### src/rtl/led_scan_if.sv
// Load handshake, scan enable and display drive signals of the LED scan controller.
interface led_scan_if #(
  parameter int NUM_DIGITS = 8
);
  logic                    en;
  logic                    loadValid;
  logic [4*NUM_DIGITS-1:0] loadData;
  logic [NUM_DIGITS-1:0]   loadDp;
  logic                    loadReady;
  logic                    loadDone;
  logic [NUM_DIGITS-1:0]   digitSel;
  logic [7:0]              segOut;
  logic                    frameStart;

  modport master (
    output en, loadValid, loadData, loadDp,
    input  loadReady, loadDone, digitSel, segOut, frameStart
  );

  modport slave (
    input  en, loadValid, loadData, loadDp,
    output loadReady, loadDone, digitSel, segOut, frameStart
  );
endinterface

### src/rtl/led_scan_controller.sv
// Time-multiplexed 7-segment scan controller; new data commits only at a frame boundary.
// Leading-zero blanking is built when LED_SCAN_ZERO_BLANK_EN is defined.
module led_scan_controller #(
  parameter int NUM_DIGITS   = 8,
  parameter int DWELL_CYCLES = 1000,
  parameter int GAP_CYCLES   = 16
) (
  input  logic      clk,
  input  logic      rst,
  led_scan_if.slave bus
);

  localparam int IDX_W   = (NUM_DIGITS > 1) ? $clog2(NUM_DIGITS) : 1;
  localparam int CNT_MAX = (DWELL_CYCLES > GAP_CYCLES)
                           ? ((DWELL_CYCLES > 2) ? DWELL_CYCLES : 2)
                           : ((GAP_CYCLES   > 2) ? GAP_CYCLES   : 2);
  localparam int CNT_W   = $clog2(CNT_MAX);
  localparam int DATA_W  = 4 * NUM_DIGITS;
  localparam bit HAS_GAP = (GAP_CYCLES > 0);

  localparam logic [CNT_W-1:0] DWELL_LAST = CNT_W'(DWELL_CYCLES - 1);
  localparam logic [CNT_W-1:0] GAP_LAST   = CNT_W'(HAS_GAP ? GAP_CYCLES - 1 : 0);
  localparam logic [IDX_W-1:0] IDX_LAST   = IDX_W'(NUM_DIGITS - 1);

  typedef enum logic [1:0] {
    ST_SHOW = 2'd0,
    ST_GAP  = 2'd1,
    ST_OFF  = 2'd2
  } state_e;

  state_e                state_q, state_d;
  logic [IDX_W-1:0]      idx_q, idx_d;
  logic [CNT_W-1:0]      cnt_q, cnt_d;
  logic [DATA_W-1:0]     disp_data_q, disp_data_d;
  logic [NUM_DIGITS-1:0] disp_dp_q, disp_dp_d;
  logic [DATA_W-1:0]     pend_data_q, pend_data_d;
  logic [NUM_DIGITS-1:0] pend_dp_q, pend_dp_d;
  logic                  pend_full_q, pend_full_d;
  logic                  dark_q, dark_d;

  logic                  dwell_done;
  logic                  gap_done;
  logic                  frame_end;
  logic                  commit;
  logic [IDX_W-1:0]      idx_wrap;
  logic                  lit;
  logic [3:0]            cur_nibble;
  logic [6:0]            glyph;

  function automatic logic [6:0] hex_to_seg(input logic [3:0] nib);
    logic [6:0] seg;
    case (nib)
      4'h0: seg = 7'h3F;
      4'h1: seg = 7'h06;
      4'h2: seg = 7'h5B;
      4'h3: seg = 7'h4F;
      4'h4: seg = 7'h66;
      4'h5: seg = 7'h6D;
      4'h6: seg = 7'h7D;
      4'h7: seg = 7'h27;
      4'h8: seg = 7'h7F;
      4'h9: seg = 7'h6F;
      4'hA: seg = 7'h77;
      4'hB: seg = 7'h7C;
      4'hC: seg = 7'h58;
      4'hD: seg = 7'h5E;
      4'hE: seg = 7'h79;
      default: seg = 7'h71;
    endcase
    return seg;
  endfunction

  // Scan position decode; all of it depends on registered state only.
  assign dwell_done = (state_q == ST_SHOW) && (cnt_q == DWELL_LAST);
  assign gap_done   = HAS_GAP && (state_q == ST_GAP) && (cnt_q == GAP_LAST);
  assign frame_end  = (HAS_GAP ? gap_done : dwell_done) && (idx_q == IDX_LAST);
  assign idx_wrap   = (idx_q == IDX_LAST) ? '0 : idx_q + IDX_W'(1);
  assign commit     = pend_full_q && !dark_q && (frame_end || (state_q == ST_OFF));

  always_comb begin
    // NOTE: every variable written here gets its default first, so no path can infer a latch.
    state_d     = state_q;
    idx_d       = idx_q;
    cnt_d       = cnt_q;
    disp_data_d = disp_data_q;
    disp_dp_d   = disp_dp_q;
    pend_data_d = pend_data_q;
    pend_dp_d   = pend_dp_q;
    pend_full_d = pend_full_q;
    dark_d      = 1'b0;

    // The cycle after reset release stays dark with the scan frozen at digit 0.
    if (!dark_q) begin
      if (!bus.en) begin
        state_d = ST_OFF;
        idx_d   = '0;
        cnt_d   = '0;
      end else begin
        case (state_q)
          ST_SHOW: begin
            if (dwell_done) begin
              cnt_d = '0;
              if (HAS_GAP) state_d = ST_GAP;
              else         idx_d   = idx_wrap;
            end else begin
              cnt_d = cnt_q + CNT_W'(1);
            end
          end
          ST_GAP: begin
            if (gap_done) begin
              cnt_d   = '0;
              state_d = ST_SHOW;
              idx_d   = idx_wrap;
            end else begin
              cnt_d = cnt_q + CNT_W'(1);
            end
          end
          default: begin
            state_d = ST_SHOW;
            idx_d   = '0;
            cnt_d   = '0;
          end
        endcase
      end
    end

    // A commit cycle shows loadReady low, so it can never coincide with an accept.
    if (commit) begin
      disp_data_d = pend_data_q;
      disp_dp_d   = pend_dp_q;
      pend_full_d = 1'b0;
    end else if (bus.loadValid && !pend_full_q) begin
      pend_data_d = bus.loadData;
      pend_dp_d   = bus.loadDp;
      pend_full_d = 1'b1;
    end
  end

  // NOTE: state flops use non-blocking assignments so every flop samples pre-edge values.
  always_ff @(posedge clk) begin
    if (rst) begin
      state_q     <= ST_SHOW;
      idx_q       <= '0;
      cnt_q       <= '0;
      disp_data_q <= '0;
      disp_dp_q   <= '0;
      pend_full_q <= 1'b0;
      dark_q      <= 1'b1;
    end else begin
      state_q     <= state_d;
      idx_q       <= idx_d;
      cnt_q       <= cnt_d;
      disp_data_q <= disp_data_d;
      disp_dp_q   <= disp_dp_d;
      pend_full_q <= pend_full_d;
      dark_q      <= dark_d;
    end
  end

  // NOTE: the pending payload is deliberately not reset; pend_full_q alone says whether it is valid.
  always_ff @(posedge clk) begin
    pend_data_q <= pend_data_d;
    pend_dp_q   <= pend_dp_d;
  end

  assign lit        = !dark_q && (state_q == ST_SHOW);
  assign cur_nibble = disp_data_q[{idx_q, 2'b00} +: 4];

`ifdef LED_SCAN_ZERO_BLANK_EN
  logic [NUM_DIGITS-1:0] blank_mask;
  logic                  upper_zero;

  // Digit i blanks when it and every more significant nibble are zero; digit 0 never blanks.
  always_comb begin
    upper_zero = 1'b1;
    blank_mask = '0;
    for (int i = NUM_DIGITS - 1; i > 0; i--) begin
      upper_zero    = upper_zero & (disp_data_q[4*i +: 4] == 4'h0);
      blank_mask[i] = upper_zero;
    end
  end

  assign glyph = blank_mask[idx_q] ? 7'h00 : hex_to_seg(cur_nibble);
`else
  assign glyph = hex_to_seg(cur_nibble);
`endif

  assign bus.digitSel   = lit ? (NUM_DIGITS'(1) << idx_q) : '0;
  assign bus.segOut     = lit ? {disp_dp_q[idx_q], glyph} : 8'h00;
  assign bus.frameStart = lit && (idx_q == '0) && (cnt_q == '0);
  assign bus.loadDone   = commit;
  assign bus.loadReady  = !pend_full_q;

  a_sel_onehot0: assert property (@(posedge clk) disable iff (rst)
    $onehot0(bus.digitSel));

  a_cnt_bound: assert property (@(posedge clk) disable iff (rst)
    (state_q == ST_GAP) ? (cnt_q <= GAP_LAST) : (cnt_q <= DWELL_LAST));

  a_done_needs_data: assert property (@(posedge clk) disable iff (rst)
    bus.loadDone |-> !bus.loadReady);

endmodule

### src/flat_wrapper.sv
// flat-port wrapper written by rule: the top's interface ports become plain ports
module led_scan_controller_flat 
#(
  parameter int NUM_DIGITS   = 8,
  parameter int DWELL_CYCLES = 1000,
  parameter int GAP_CYCLES   = 16
)
  (clk, rst, bus_en, bus_loadValid, bus_loadData, bus_loadDp, bus_loadReady, bus_loadDone, bus_digitSel, bus_segOut, bus_frameStart);
  led_scan_if #(.NUM_DIGITS(NUM_DIGITS)) bus_i ();
  input  logic clk;
  input  logic rst;
  input wire logic [$bits(bus_i.en)-1:0] bus_en;
  input wire logic [$bits(bus_i.loadValid)-1:0] bus_loadValid;
  input wire logic [$bits(bus_i.loadData)-1:0] bus_loadData;
  input wire logic [$bits(bus_i.loadDp)-1:0] bus_loadDp;
  output wire logic [$bits(bus_i.loadReady)-1:0] bus_loadReady;
  output wire logic [$bits(bus_i.loadDone)-1:0] bus_loadDone;
  output wire logic [$bits(bus_i.digitSel)-1:0] bus_digitSel;
  output wire logic [$bits(bus_i.segOut)-1:0] bus_segOut;
  output wire logic [$bits(bus_i.frameStart)-1:0] bus_frameStart;
  assign bus_i.en = bus_en;
  assign bus_i.loadValid = bus_loadValid;
  assign bus_i.loadData = bus_loadData;
  assign bus_i.loadDp = bus_loadDp;
  assign bus_loadReady = bus_i.loadReady;
  assign bus_loadDone = bus_i.loadDone;
  assign bus_digitSel = bus_i.digitSel;
  assign bus_segOut = bus_i.segOut;
  assign bus_frameStart = bus_i.frameStart;
  led_scan_controller #(.NUM_DIGITS(NUM_DIGITS), .DWELL_CYCLES(DWELL_CYCLES), .GAP_CYCLES(GAP_CYCLES)) u_core (.clk(clk), .rst(rst), .bus(bus_i));
endmodule
### config.mk
export PLATFORM = asap7
export DESIGN_NAME = led_scan_controller_flat
export DESIGN_NICKNAME = d
export VERILOG_FILES = /design/src/rtl/led_scan_if.sv /design/src/rtl/led_scan_controller.sv /design/src/flat_wrapper.sv
export SDC_FILE = /design/constraint.sdc
export NUM_CORES = 1
export LEC_CHECK = 0
export BUFFER_PORTS_ARGS = -buffer_cell BUFx2_ASAP7_75t_R
export CAP_MARGIN = 0
export CORE_ASPECT_RATIO = 1.2
export CORE_MARGIN = 1
export CORE_UTILIZATION = 35
export CORNER = BC
export DETAILED_ROUTE_END_ITERATION = 8
export GPL_TIMING_DRIVEN = 0
export PLACE_DENSITY_LB_ADDON = 0.3
export SKIP_CTS_REPAIR_TIMING = 1
export SYNTH_ARGS = -nofsm -noshare
export SYNTH_HDL_FRONTEND = slang
export SYNTH_SLANG_ARGS = --single-unit
### constraint.sdc
# times in ps, capacitances in fF
create_clock -name clk -period 350 [get_ports clk]
set_clock_uncertainty 20 [all_clocks]
set_input_delay 105 -clock clk [delete_from_list [all_inputs] [get_ports clk]]
set_output_delay 105 -clock clk [all_outputs]
set_load 2 [all_outputs]
### asap7_excerpts/config.mk
# Some lines of asap7/config.mk
# The design's config.mk overrides what is set with ?=.
export DONT_USE_CELLS          = *x1p*_ASAP7* *xp*_ASAP7*
export DONT_USE_CELLS          += SDF* ICG*
export PLACE_DENSITY ?= 0.60
export MIN_ROUTING_LAYER       ?= M2
export MIN_CLK_ROUTING_LAYER   ?= M4
export MAX_ROUTING_LAYER       ?= M7
### asap7_excerpts/tech.lef
# Some lines of asap7/lef/asap7_tech_1x_201209.lef
LAYER M1
  TYPE ROUTING ;
  DIRECTION VERTICAL ;
  PITCH 0.036 ;
  WIDTH 0.018 ;
END M1
LAYER M2
  TYPE ROUTING ;
  DIRECTION HORIZONTAL ;
  WIDTH 0.018 ;
  PITCH 0.045 0.036 ;
END M2
LAYER M3
  TYPE ROUTING ;
  DIRECTION VERTICAL ;
  PITCH 0.036 ;
  WIDTH 0.018 ;
END M3
LAYER M4
  TYPE ROUTING ;
  DIRECTION HORIZONTAL ;
  PITCH 0.048 ;
  WIDTH 0.024 ;
END M4
LAYER M5
  TYPE ROUTING ;
  DIRECTION VERTICAL ;
  PITCH 0.048 ;
  WIDTH 0.024 ;
END M5
LAYER M6
  TYPE ROUTING ;
  DIRECTION HORIZONTAL ;
  PITCH 0.064 ;
  WIDTH 0.032 ;
END M6
LAYER M7
  TYPE ROUTING ;
  DIRECTION VERTICAL ;
  PITCH 0.064 ;
  WIDTH 0.032 ;
  TYPE ROUTING ;
  DIRECTION VERTICAL ;
END M7
# Some lines of asap7/lef/asap7sc7p5t_28_R_1x_220121a.lef
SITE asap7sc7p5t
  CLASS CORE ;
  SIZE 0.054 BY 0.270 ;
END asap7sc7p5t
### asap7_excerpts/setRC.tcl
# Some lines of asap7/setRC.tcl
# kohm/um and fF/um, for estimates until the routed wires are extracted.
set_layer_rc -layer M2 -resistance 4.62311E-02 -capacitance 1.84542E-01
set_layer_rc -layer M3 -resistance 3.63251E-02 -capacitance 1.53955E-01
set_layer_rc -layer M4 -resistance 2.03083E-02 -capacitance 1.89434E-01
set_layer_rc -layer M5 -resistance 1.93005E-02 -capacitance 1.71593E-01
set_layer_rc -layer M6 -resistance 1.18619E-02 -capacitance 1.76146E-01
set_layer_rc -layer M7 -resistance 1.25311E-02 -capacitance 1.47030E-01
set_wire_rc -signal -resistance 3.23151E-02 -capacitance 1.73323E-01
set_wire_rc -clock -resistance 5.13971E-02 -capacitance 1.44549E-01
### asap7_excerpts/cells.lib
/* Excerpt of the cell library that the flow read, with its values unchanged. Cells: for some kinds
   of gate, the type with the most instances after synthesis of run 1. Some cells of the worst setup
   path after synthesis of run 1 are included. Some of that path's arcs have their delay table, with
   only the index points near the path's slews and loads. Where several tables fit an arc's edges,
   the slowest sets its delay; tables that set no delay on this path are left out. The other tables
   are samples, cut to their first index points. Units and nominal conditions, the same in each
   file, are given once. Other cells, attributes and tables are omitted. */
/* asap7/lib/NLDM/asap7sc7p5t_INVBUF_RVT_FF_nldm_220122.lib.gz */
library (asap7sc7p5t_INVBUF_RVT_FF_nldm_211120) {
  delay_model : table_lookup;
  capacitive_load_unit (1,ff);
  leakage_power_unit : "1pW";
  time_unit : "1ps";
  voltage_unit : "1V";
  nom_temperature : 0;
  nom_voltage : 0.77;
  operating_conditions (PVT_0P77V_0C) {
    process : 1;
    temperature : 0;
    voltage : 0.77;
  }
  cell (INVx1_ASAP7_75t_R) {
    area : 0.04374;
    leakage_power () {
      value : 32.6162;
    }
    pin (Y) {
      direction : output;
      function : "!A";
      max_capacitance : 46.08;
    }
    pin (A) {
      direction : input;
      capacitance : 0.683716;
    }
  }
}
/* asap7/lib/NLDM/asap7sc7p5t_OA_RVT_FF_nldm_211120.lib.gz */
library (asap7sc7p5t_OA_RVT_FF_nldm_211120) {
  lu_table_template (delay_template_7x7_x1) {
    variable_1 : input_net_transition;
    variable_2 : total_output_net_capacitance;
  }
  cell (OA211x2_ASAP7_75t_R) {
    area : 0.11664;
    pin (Y) {
      direction : output;
      function : "(A1 * B * C) + (A2 * B * C)";
      max_capacitance : 92.16;
      timing () {
        related_pin : "B";
        timing_sense : positive_unate;
        timing_type : combinational;
        when : "(A1 * A2 * C)";
        cell_fall (delay_template_7x7_x1) {
          index_1 ("5, 10");
          index_2 ("1.44, 2.88");
          values ( \
            "25.5709, 28.4498", \
            "27.1545, 30.0301" \
          );
        }
      }
    }
    pin (A1) {
      direction : input;
      capacitance : 0.541166;
    }
    pin (A2) {
      direction : input;
      capacitance : 0.570419;
    }
    pin (B) {
      direction : input;
      capacitance : 0.437017;
    }
    pin (C) {
      direction : input;
      capacitance : 0.447261;
    }
  }
}
/* asap7/lib/NLDM/asap7sc7p5t_SIMPLE_RVT_FF_nldm_211120.lib.gz */
library (asap7sc7p5t_SIMPLE_RVT_FF_nldm_250407) {
  lu_table_template (delay_template_7x7) {
    variable_1 : input_net_transition;
    variable_2 : total_output_net_capacitance;
  }
  cell (AND2x2_ASAP7_75t_R) {
    area : 0.08748;
    pin (Y) {
      direction : output;
      function : "(A * B)";
      max_capacitance : 92.16;
      timing () {
        related_pin : "A";
        timing_sense : positive_unate;
        timing_type : combinational;
        cell_fall (delay_template_7x7) {
          index_1 ("10, 20, 40");
          index_2 ("2.88, 5.76, 11.52");
          values ( \
            "18.7461, 22.5859, 29.5735", \
            "22.0731, 25.917, 32.9184", \
            "27.4386, 31.3662, 38.4146" \
          );
        }
      }
    }
    pin (A) {
      direction : input;
      capacitance : 0.565527;
    }
    pin (B) {
      direction : input;
      capacitance : 0.577011;
    }
  }
  cell (AND3x1_ASAP7_75t_R) {
    area : 0.08748;
    cell_leakage_power : 64.4823;
    leakage_power () {
      value : 64.4823;
    }
    pin (Y) {
      direction : output;
      function : "(A * B * C)";
      max_capacitance : 46.08;
    }
    pin (A) {
      direction : input;
      capacitance : 0.653322;
    }
    pin (B) {
      direction : input;
      capacitance : 0.612447;
    }
    pin (C) {
      direction : input;
      capacitance : 0.645417;
    }
  }
  cell (NAND2x1_ASAP7_75t_R) {
    area : 0.08748;
    cell_leakage_power : 73.0228;
    leakage_power () {
      value : 73.0228;
    }
    pin (Y) {
      direction : output;
      function : "(!A) + (!B)";
      max_capacitance : 46.08;
      timing () {
        related_pin : "A";
        timing_sense : negative_unate;
        timing_type : combinational;
        cell_fall (delay_template_7x7) {
          index_1 ("10, 20");
          index_2 ("0.72, 1.44");
          values ( \
            "6.52672, 8.19198", \
            "7.63134, 9.55224" \
          );
        }
      }
    }
    pin (A) {
      direction : input;
      capacitance : 1.07898;
    }
    pin (B) {
      direction : input;
      capacitance : 1.08055;
    }
  }
  cell (OR3x1_ASAP7_75t_R) {
    area : 0.08748;
    pin (Y) {
      direction : output;
      function : "(A) + (B) + (C)";
      max_capacitance : 46.08;
      timing () {
        related_pin : "C";
        timing_sense : positive_unate;
        timing_type : combinational;
        cell_fall (delay_template_7x7) {
          index_1 ("5, 10");
          index_2 ("0.72, 1.44, 2.88");
          values ( \
            "19.7481, 22.3152, 26.5745", \
            "20.6325, 23.1986, 27.4568" \
          );
        }
      }
    }
    pin (A) {
      direction : input;
      capacitance : 0.653695;
    }
    pin (B) {
      direction : input;
      capacitance : 0.613187;
    }
    pin (C) {
      direction : input;
      capacitance : 0.646268;
    }
  }
}
/* asap7/lib/NLDM/asap7sc7p5t_SEQ_RVT_FF_nldm_220123.lib */
library (asap7sc7p5t_SEQ_RVT_FF_nldm_220123) {
  power_lut_template (passive_power_template_7x1) {
    variable_1 : input_transition_time;
  }
  cell (DFFHQNx1_ASAP7_75t_R) {
    area : 0.2916;
    leakage_power () {
      value : 150.698;
    }
    pin (QN) {
      direction : output;
      function : "IQN";
      max_capacitance : 46.08;
    }
    pin (CLK) {
      direction : input;
      capacitance : 0.52201;
      internal_power () {
        when : "(!D * !QN)";
        fall_power (passive_power_template_7x1) {
          index_1 ("5, 10, 20");
          values ( \
            "0.729938, 0.724046, 0.718802" \
          );
        }
      }
    }
    pin (D) {
      direction : input;
      capacitance : 0.62135;
    }
    ff (IQN,IQNN) {
      clocked_on : "CLK";
      next_state : "!D";
    }
  }
}
# The excerpt's cells in the synthesized netlist of run 1
[synth_cells_by_type]
columns = ["cell_type", "n", "total_area_um2"]
rows = [
  ["DFFHQNx1", 97, 28.285],
  ["NAND2x1", 78, 6.823],
  ["AND3x1", 58, 5.074],
  ["INVx1", 58, 2.537],
  ["OA211x2", 55, 6.415],
  ["AND2x2", 20, 1.750],
  ["OR3x1", 18, 1.575],
  ["types not in the excerpt (20)", 136, 13.384],
  ["total", 520, 65.843],
]

# Slew, load and delay along the worst setup path after synthesis of run 1
# OpenSTA, ideal clock, no wires.
[synth_path_start]
kind = "reg-to-output"
launch_clock_arrival_ps = 0.0
[synth_path_arcs]
columns = ["cell_type", "arc", "edge_in_out", "input_transition_ps", "fanout", "load_fF", "cell_delay_ps", "out_arrival_ps"]
rows = [
  ["DFFHQNx1", "CLK to QN", "rise to rise", 0.0, 7, 4.85, 47.2, 47.2],
  ["BUFx3", "A to Y", "rise to rise", 36.9, 10, 7.72, 25.3, 72.5],
  ["NAND2x1", "A to Y", "rise to fall", 19.1, 1, 0.43, 6.8, 79.3],
  ["OA211x2", "B to Y", "fall to fall", 8.4, 1, 0.65, 25.1, 104.4],
  ["OR3x1", "C to Y", "fall to fall", 9.3, 2, 1.60, 23.5, 127.9],
  ["AND2x2", "A to Y", "fall to fall", 12.9, 10, 8.14, 26.4, 154.3],
  ["OR4x1", "D to Y", "fall to fall", 23.2, 1, 0.43, 27.0, 181.3],
  ["OA211x2", "B to Y", "fall to fall", 8.5, 1, 0.63, 25.0, 206.4],
  ["OA21x2", "B to Y", "fall to fall", 9.2, 1, 2.00, 14.7, 221.1],
]
[synth_path_end]
arrival_ps = 221.1
required_ps = 225.0
path_slack_ps = 3.9

==> summary.md, run 1 <==
| Metric | Value |
|---|---|
| Synth cell types | 27 |
| Overall Global Routing Usage | 0.0648 |
| Via-to-Cell Ratio | 6.43 |
| Die Height | 17.0 µm |
| Latest clock arrival within the worst-skew pair | around 49 ps |
| Diode count | 0 |
| Final worst slack | -62.9 ps |
| Worst hold path type | flop to flop |
| Crit path capture type | output port |
| Area Growth Syn to Fin | 20.1% |
| CP Data Arrival Time | 288 ps |
| Seq/Total Area, Yosys | 0.430 |
| First-pass GRT wire length | 2.05 mm |
| Slew Limit Fails | 0 |
| Min Tclk post-route | 413 ps |
| Area contributors post-synth | DFFHQNx1 (43%), NAND2x1 (10%), OA211x2 (9.7%) |
| CP bufs+invs | 3 |
| Final count of negative-setup-slack endpoints | 9 |
| Non-Filler Instances | 733 |
| Final ANT Viol Nets | 0 |
| Critical-path cell list | INVx2 > BUFx6f > OR3x1 > OA222x2 > AND2x4 > OR4x1 > OA211x2 > OA21x2 > BUFx3 |
| DRT Pass-1 Iters | 4 |
| Row count | 55 |
| DP Worst Slack | -23.2 ps |
| Peak Freq | 2.42 GHz |
| Period utilisation layout | 1.18 |
| Ys async rst share | 0 |
| Max Cap Viol | 0 |
| CTS Buf Count | 9 |
| Worst VDD drop | 3740 µV |
| Final Hold Vio Count | 0 |
| Syn_area_per_cell | ~0.13 µm² |
| Syn. warnings | 1 |
| CP max FO | 8 |
| CTS max path bufs | 2 |
| Register clock-pin slew on the reported worst setup and hold paths | 21 ps |
| Initial Utilization | 0.355 |
| Core Util, Final | 0.427 |
| Outcome | complete, but fails checks |
| Post-synth top flop | DFFHQNx1 |
| Die footprint | ~250 µm² |
| TritonCTS clock tree | built |
| IO buf count | between 60 and 70 |
| Layout net count | approximately 660 |
| Number of remaining DRC errors | 0 |
| Lkg Pwr | 53.6 nW |
| Largest net degree at the start of global routing | 16 |
| RSZ-0062 raised after global routing | true |
| Clock Sinks | 97 |
| Crit Path Category | flop to output port |
| Grt total ovfl | 0 |
| Final Wtd Congestion | 0.528 |
| Slew HR | 0.827 |
| P per Cell Area | 11400 mW/mm² |
| Placeable Area | 185 µm² |
| Failing checks | negative setup slack |
| Placed Instance Area | roughly 74 µm² |
| CTS H-tree depth | 3 |
| WHS | 25.1 ps |
| Ratio of cells with drive above 1 in the final layout | 0.385 |
| Yosys top cell area share | 0.430 |
| Post-route cell area | 79.1 µm² |
| Die width | 14.5 µm |
| Critical Path Max Stage Delay | 56 ps |
| Final WL | about 1.3 mm |
| Root buf cell | BUFx4 |
| M4 wire len | 96 µm |
| CP max-delay cell | DFFHQNx2 |
| DR iter-0 viols | 124 |
| M3 WL post-DR | 642 µm |
| Post-Place Cells | 692 |
| Syn nets | 564 |
| WL per Instance | 1.78 µm |
| WL M2 | 513 µm |
| Via count of the first global-routing pass | 4463 |
| CP Launch Type | flop |
| Yosys top cell by area | DFFHQNx1 |
| I/O pin count | 63 |
| Worst Path Required | 225 ps |
| Syn Std Cell Area | 65.8 µm² |
| Final HPWL DP | 994 µm |
| Cells after synthesis | between 500 and 600 |
| Via count | 4711 |
| Synthesized flop and latch total | 97 |
| Largest delay share family, worst path | compound AO/OA/AOI/OAI gates |
| Worst Tran Pin Value | approximately 55 ps |
[power breakdown]
| part | total (mW) | internal [mW] | switching (mW) |
|---|---|---|---|
| sequential | 0.472 | 0.457 | 0.0152 |
| clock | 0.302 | 0.158 | 0.144 |
| combinational | 0.126 | 0.0652 | 0.0604 |
[worst paths after layout]
kind                  startpoint                endpoint  slack (ps)  cells after the start
max              u_core.idx_q[1]           bus_segOut[0]         -63                      9
min          u_core.pend_dp_q[5]     u_core.pend_dp_q[5]          25                      2
max reg2reg    u_core.state_q[1]  u_core.disp_data_q[23]          80                     12
min reg2reg  u_core.pend_dp_q[5]     u_core.pend_dp_q[5]          25                      2
[stage by stage]
stage / total power, mW / setup TNS (ps)
finish: 0.899 / -408
detailed placement: 0.610 / -77.7
CTS: 0.899 / -538
floorplan: 0.582 / 0
global route: 0.922 / -497
global placement: 0.609 / -68.2
[registers in the layout, summed over array words and instances (netlist names)]
signal and count:
u_core.dark_q 1, u_core.pend_dp_q 8, u_core.pend_full_q 1, u_core.idx_q 3, u_core.disp_data_q 32, u_core.state_q 2
u_core.pend_data_q 32, u_core.cnt_q 10, u_core.disp_dp_q 8
[cell families (layout without fill, tap and decap cells)]
family | Yosys count | count (layout) | share of synthesized area
buffers and inverters | 98 | 201 | 0.0908
AO/OA/AOI/OAI | 128 | 128 | 0.212
AND/OR/NAND/NOR | 194 | 194 | 0.260
XOR/XNOR | 3 | 3 | 0.00731
flip-flops | 97 | 97 | 0.430
[cells in the final DEF (no fill, tap or decap), drive strengths merged]
| master | instances |
|---|---|
| OA222 | 4 |
| INV | 61 |
| OR3 | 18 |
| OA21 | 5 |
| OA211 | 55 |
| AND2 | 20 |
| AND4 | 5 |
| AOI211 | 2 |
| OR4 | 7 |
| XOR2 | 3 |
| OAI21 | 2 |
| OA221 | 1 |
| BUF | 139 |
| AO211 | 1 |
| AOI21 | 7 |
| NOR2 | 3 |
| CKINVDC | 1 |
| DFFHQN | 97 |
| AND3 | 58 |
| OR2 | 5 |
| NAND2 | 78 |
| AO21 | 51 |
[layout make-up]
type | count | area [µm²]
fillers | 1001 | 106
well taps | 110 | 3.21
clock buffers | 15 | 2.13
inverters | 61 | 2.83
clock inverters | 1 | 0.321
multi-input cells | 325 | 31.8
plain buffers | 36 | 3.38
flip-flops and latches | 97 | 28.3
repair buffers | 88 | 7.07
[per-layer routing]
metal / GRT usage / part of all wire / up-vias
M7: 0 / 0 / -
M6: 0 / 0 / 0
M5: 0.0257 / 0.042 / 0
M4: 0.0191 / 0.073 / 56
M3: 0.134 / 0.49 / 243
M2: 0.137 / 0.39 / 2451
M1: - / - / 1961
[worst register-to-register path, stage by stage (launching register included)]
cell and delay [ps]:
DFFHQNx1 47, INVx2 11, OR4x1 27, OR4x1 32, OR2x2 19, AO21x1 17
BUFx6f 16, INVx8 8, BUFx3 13, BUFx3 14, BUFx12f 15, NAND2x1 7
OA211x2 25
[cell usage after synthesis (7+ instances only)]
cell and count:
BUFx2 26, OR3x1 18, AO21x1 51, AND2x2 20, NAND2x1 78, AND3x1 58, OA211x2 55, OR4x1 7
INVx1 58, AOI21x1 7, DFFHQNx1 97
Power figures use the tool's default switching activity.
==> inputs of run 2 (changes only) <==
--- a/config.mk
+++ b/config.mk
@@ -14,7 +14,6 @@
 export DETAILED_ROUTE_END_ITERATION = 8
 export GPL_TIMING_DRIVEN = 0
 export PLACE_DENSITY_LB_ADDON = 0.3
-export SKIP_CTS_REPAIR_TIMING = 1
 export SYNTH_ARGS = -nofsm -noshare
 export SYNTH_HDL_FRONTEND = slang
 export SYNTH_SLANG_ARGS = --single-unit
==> summary.md, run 2 (synthesis gave the netlist of run 1 again) <==
| Metric | Value |
|---|---|
| Outcome | complete, but fails checks |
| Failing checks | negative setup slack |
| Setup tns final | -396 ps |
| Final worst slack | -61.4 ps |
| CP max FO | 8 |
| Latest clock arrival within the worst-skew pair | around 49 ps |
| Via-to-Cell Ratio | 6.35 |
| Lkg Pwr | 55.5 nW |
| Final WL | 1.32 mm |
| Register clock-pin slew on the reported worst setup and hold paths | 21 ps |
| DR iter-0 viols | roughly 140 |
| Grt total ovfl | 0 |
| CTS H-tree depth | 3 |
| Crit path capture type | output port |
| Slew HR | 0.829 |
| Peak Freq | roughly 2.4 GHz |
| Diode count | 0 |
| Fillers | 998 |
| TritonCTS clock tree | built |
| Number of remaining DRC errors | 0 |
| CTS Buf Count | 9 |
| Period utilisation layout | 1.18 |
| Worst VDD drop | 3740 µV |
| Final Hold Vio Count | 0 |
| IO buf count | 62 |
| CP Launch Type | flop |
| Die width | ~15 µm |
| Ratio of cells with drive above 1 in the final layout | 0.390 |
| Initial Utilization | 0.355 |
| Via count of the first global-routing pass | 4540 |
| I/O pin count | 63 |
| Most common cell after layout, fill and taps aside | DFFHQNx1 |
| WL per Instance | 1.79 µm |
| Die Height | 17.0 µm |
| Critical Path Max Stage Delay | approximately 57 ps |
| CP max-delay cell | DFFHQNx2 |
| Via count | 4676 |
| WHS | around 25 ps |
| Largest delay share family, worst path | compound AO/OA/AOI/OAI gates |
| Worst Tran Pin Value | around 55 ps |
| Slew Limit Fails | 0 |
| Layout net count | 665 |
| DRT Pass-1 Iters | 4 |
| Min Tclk post-route | 411 ps |
| CP bufs+invs | 2 |
| Register area | 28.3 µm² |
| Worst Path Required | roughly 230 ps |
| Placeable Area | 185 µm² |
| Largest registers | u_core.disp_data_q (32), u_core.pend_data_q (32), u_core.cnt_q (10) |
| Root buf cell | BUFx4 |
| Multi-input gate area | 31.9 µm² |
| Area Growth Syn to Fin | 21.3% |
| Final ANT Viol Nets | 0 |
| Max Cap Viol | 0 |
| Non-Filler Instances | roughly 740 |
| Overall Global Routing Usage | 0.0666 |
| Row count | 55 |
| CP Data Arrival Time | 286 ps |
| First-pass GRT wire length | approximately 2.1 mm |
| Crit Path Category | flop to output port |
| Final Wtd Congestion | 0.528 |
| Worst hold path type | flop to flop |
| P per Cell Area | 11200 mW/mm² |
| RSZ-0062 raised after global routing | true |
| Clock Sinks | 97 |
| Largest net degree at the start of global routing | 16 |
| CTS Hold Bufs | 0 |
| Post-Place Cells | between 600 and 700 |
| Final count of negative-setup-slack endpoints | 11 |
| Final HPWL DP | 994 µm |
| Die footprint | approximately 250 µm² |
| Most used cells in the layout excluding fill and tap cells | DFFHQNx1 (96), NAND2x1 (77), BUFx2 (75) |
| Critical-path cell list | AND2x2 > AO211x2 > OA211x2 > OR3x1 > BUFx6f > OR3x1 > OA211x2 > OA21x2 > BUFx3 |
| CTS max path bufs | 2 |
-- run 2: final timing paths --
kind,from,end,slack [ps],depth (start not counted)
worst max-delay path,u_core.idx_q[1],bus_segOut[3],-61,9
worst min-delay path,u_core.pend_dp_q[5],u_core.pend_dp_q[5],25,2
worst max register to register,u_core.cnt_q[7],u_core.disp_data_q[30],79,11
worst min register to register,u_core.pend_dp_q[5],u_core.pend_dp_q[5],25,2
-- run 2: stage by stage --
stage | instance area (µm²) | worst slack (ps) | utilization | power (mW)
floorplan | 65.8 | 3.92 | - | 0.582
global placement | 73.6 | -21.7 | 0.397 | 0.609
detailed placement | 73.6 | -23.2 | 0.397 | 0.610
CTS | 78.4 | -62.6 | 0.423 | 0.903
global route | 79.9 | -70.8 | 0.431 | 0.922
finish | 79.9 | -61.4 | 0.431 | 0.899
-- run 2: timing repair --
| action | 4_1_cts | 5_1_grt |
|---|---|---|
| cloned | 1 | 0 |
| pin swaps | 17 | 4 |
| setup endpoints to repair | 10 | 10 |
| setup buffers | 18 | 11 |
| gates resized for setup | 25 | 19 |
-- run 2: routing by layer --
| layer | wire length [µm] | up-vias | global-route usage |
|---|---|---|---|
| M1 | - | 1967 | - |
| M2 | 533 | 2441 | 0.140 |
| M3 | 651 | 215 | 0.140 |
| M4 | 79 | 53 | 0.0179 |
| M5 | 57 | 0 | 0.0259 |
| M6 | 0 | 0 | 0 |
| M7 | 0 | - | 0 |
-- run 2: worst min-delay path, stage by stage, from the launching register on --
cell	delay, ps
DFFHQNx1	37
INVx1	7
AO21x1	15
-- run 2: final cells by class --
cell class | count | area share
multi-input combinational | 325 | 0.399
sequential | 97 | 0.354
timing repair buffer | 92 | 0.0976
buffer | 35 | 0.0433
tap | 110 | 0.0402
inverter | 61 | 0.0349
clock buffer | 15 | 0.0266
clock inverter | 1 | 0.00402
-- run 2: report_power, final --
group	internal [mW]	switching, mW	total [mW]
registers	0.457	0.0150	0.472
logic	0.0648	0.0605	0.125
clock network	0.158	0.143	0.301
total	0.680	0.219	0.899
==> inputs of run 3 (changes only) <==
--- a/config.mk
+++ b/config.mk
@@ -7,9 +7,10 @@
 export LEC_CHECK = 0
 export BUFFER_PORTS_ARGS = -buffer_cell BUFx2_ASAP7_75t_R
 export CAP_MARGIN = 0
-export CORE_ASPECT_RATIO = 1.2
+export CELL_PAD_IN_SITES_DETAIL_PLACEMENT = 1
+export CELL_PAD_IN_SITES_GLOBAL_PLACEMENT = 2
 export CORE_MARGIN = 1
-export CORE_UTILIZATION = 35
+export CORE_UTILIZATION = 38
 export CORNER = BC
 export DETAILED_ROUTE_END_ITERATION = 8
 export GPL_TIMING_DRIVEN = 0
==> summary.md, run 3 (synthesis gave the netlist of run 1 again) <==
| Metric | Value |
|---|---|
| Max Cap Viol | 0 |
| Ratio of cells with drive above 1 in the final layout | 0.400 |
| First-pass GRT wire length | approximately 2.3 mm |
| Slew Limit Fails | 0 |
| TritonCTS clock tree | built |
| Row count | 48 |
| Worst R2R Path Depth | 7 |
| Hold Crit Depth | 2 |
| IO buf count | 62 |
| Via count | 4718 |
| Worst r2r src | u_core.dark_q |
| Worst hold path type | flop to flop |
| Final Wtd Congestion | 0.566 |
| Final HPWL DP | 1.04 mm |
| Diode count | 0 |
| Register clock-pin slew on the reported worst setup and hold paths | 21 ps |
| Post-route cell area | ~80 µm² |
| Via-to-Cell Ratio | between 6 and 7 |
| CP Data Arrival Time | between 200 and 300 ps |
| Worst Tran Pin Value | 53.2 ps |
| Hold Crit Start | u_core.pend_data_q[20] |
| Grt total ovfl | 0 |
| Period utilisation layout | 1.18 |
| Failing checks | negative setup slack |
| Die footprint | ~230 µm² |
| Peak Freq | 2.42 GHz |
| Worst VDD drop | 2540 µV |
| Final ANT Viol Nets | 0 |
| Worst Path Required | 225 ps |
| WHS | 25.2 ps |
| DRT Pass-1 Iters | 3 |
| Final Hold Vio Count | 0 |
| CTS H-tree depth | 3 |
| Largest registers | u_core.disp_data_q (32), u_core.pend_data_q (32), u_core.cnt_q (10) |
| Overall Global Routing Usage | 0.0776 |
| Final worst slack | -63.2 ps |
| Most frequent CP cell | OR3x1 |
| CP max-delay cell | DFFHQNx2 |
| Number of remaining DRC errors | 0 |
| DR iter-0 viols | 91 |
| Die width | 15.2 µm |
| Non-Filler Instances | between 700 and 800 |
| Most used cells in the layout excluding fill and tap cells | DFFHQNx1 (95), BUFx2 (75), NAND2x1 (73) |
| Initial Utilization | 0.387 |
| Latest clock arrival within the worst-skew pair | 50 ps |
| Critical-path cell list | INVx2 > BUFx6f > OR3x1 > OA222x2 > AND2x4 > OR3x1 > OA211x2 > OA21x2 > BUFx3 |
| Area Growth Syn to Fin | 20.8% |
| Final count of negative-setup-slack endpoints | 9 |
| Final WL | 1.40 mm |
| Placeable Area | 170 µm² |
| Slew HR | 0.834 |
| Most common cell after layout, fill and taps aside | DFFHQNx1 |
| Lkg Pwr | 56.1 nW |
| WL per Instance | a little under 2 µm |
| CTS Buf Count | 9 |
| Critical Path Max Stage Delay | ~56 ps |
| CTS max path bufs | 2 |
| Via count of the first global-routing pass | 4784 |
| Outcome | complete, but fails checks |
| RSZ-0062 raised after global routing | true |
| Min Tclk post-route | slightly above 400 ps |
| Post-Place Cells | 678 |
| Root buf cell | BUFx4 |
| P per Cell Area | 10900 mW/mm² |
| CP Launch Type | flop |
| Largest net degree at the start of global routing | 16 |
| Crit path capture type | output port |
| CTS Hold Bufs | 0 |
| CP startpoint | u_core.idx_q[1] |
| Clock Sinks | 97 |
| CP max FO | 8 |
| Crit Path Category | flop to output port |
| I/O pin count | 63 |
| Placed Instance Area | 73.2 µm² |
| Layout net count | 666 |
| Die Height | 15.2 µm |
## run 3: metrics by stage
stage / setup TNS, ps / total power [mW] / worst slack (ps) / utilization
final: -410 / 0.868 / -63.2 / 0.468
after global routing: -526 / 0.893 / -74.6 / 0.468
after CTS: -411 / 0.871 / -64.0 / 0.460
after detailed placement: -82.7 / 0.611 / -23.6 / 0.430
after global placement: -69.9 / 0.609 / -22.7 / 0.430
after floorplan: 0 / 0.582 / 3.92 / -
## run 3: final cells by class
type,count,area [µm²]
clock buffers,14,1.69
well taps,96,2.80
flip-flops and latches,97,28.3
fillers,1162,90.5
clock inverters,2,0.204
inverters,61,2.80
multi-input cells,325,32.2
plain buffers,35,3.46
repair buffers,93,8.06
## run 3: report_power, final
| part | leakage (nW) | total, mW | switching (mW) | internal [mW] |
|---|---|---|---|---|
| Sequential | 15.7 | 0.473 | 0.0156 | 0.457 |
| Combinational | 38.9 | 0.128 | 0.0611 | 0.0665 |
| Clock | 1.52 | 0.268 | 0.146 | 0.122 |
| Total | 56.1 | 0.868 | 0.222 | 0.646 |
## run 3: path summary, 6_finish.rpt
check	to	slack [ps]
worst max-delay path	bus_segOut[3]	-63
worst min-delay path	u_core.pend_data_q[20]	25
worst max register to register	u_core.cnt_q[8]	89
worst min register to register	u_core.pend_data_q[20]	25
## run 3: worst max-delay path, delay by kind of cell, from the launching register on
kind / cells / cell delay [ps]
flops: 1 / 56
compound gates: 3 / 72
buf+inv: 3 / 45
simple gates: 3 / 62
## run 3: metal layers
metal  GRT usage  up-vias  routed length (µm)
M5        0.0242        0                  44
M2         0.180     2543                 625
M7             0        -                   0
M6             0        0                   0
M1             -     1969                   -
M4        0.0228       42                  72
M3         0.151      164                 662
## run 3: timing repair
action,4_1_cts,5_1_grt
gates cloned,1,0
endpoints found under the hold margin,0,0
setup buffers,24,6
pin swaps,22,16
endpoints found under the setup margin,10,11
gates resized for setup,33,20
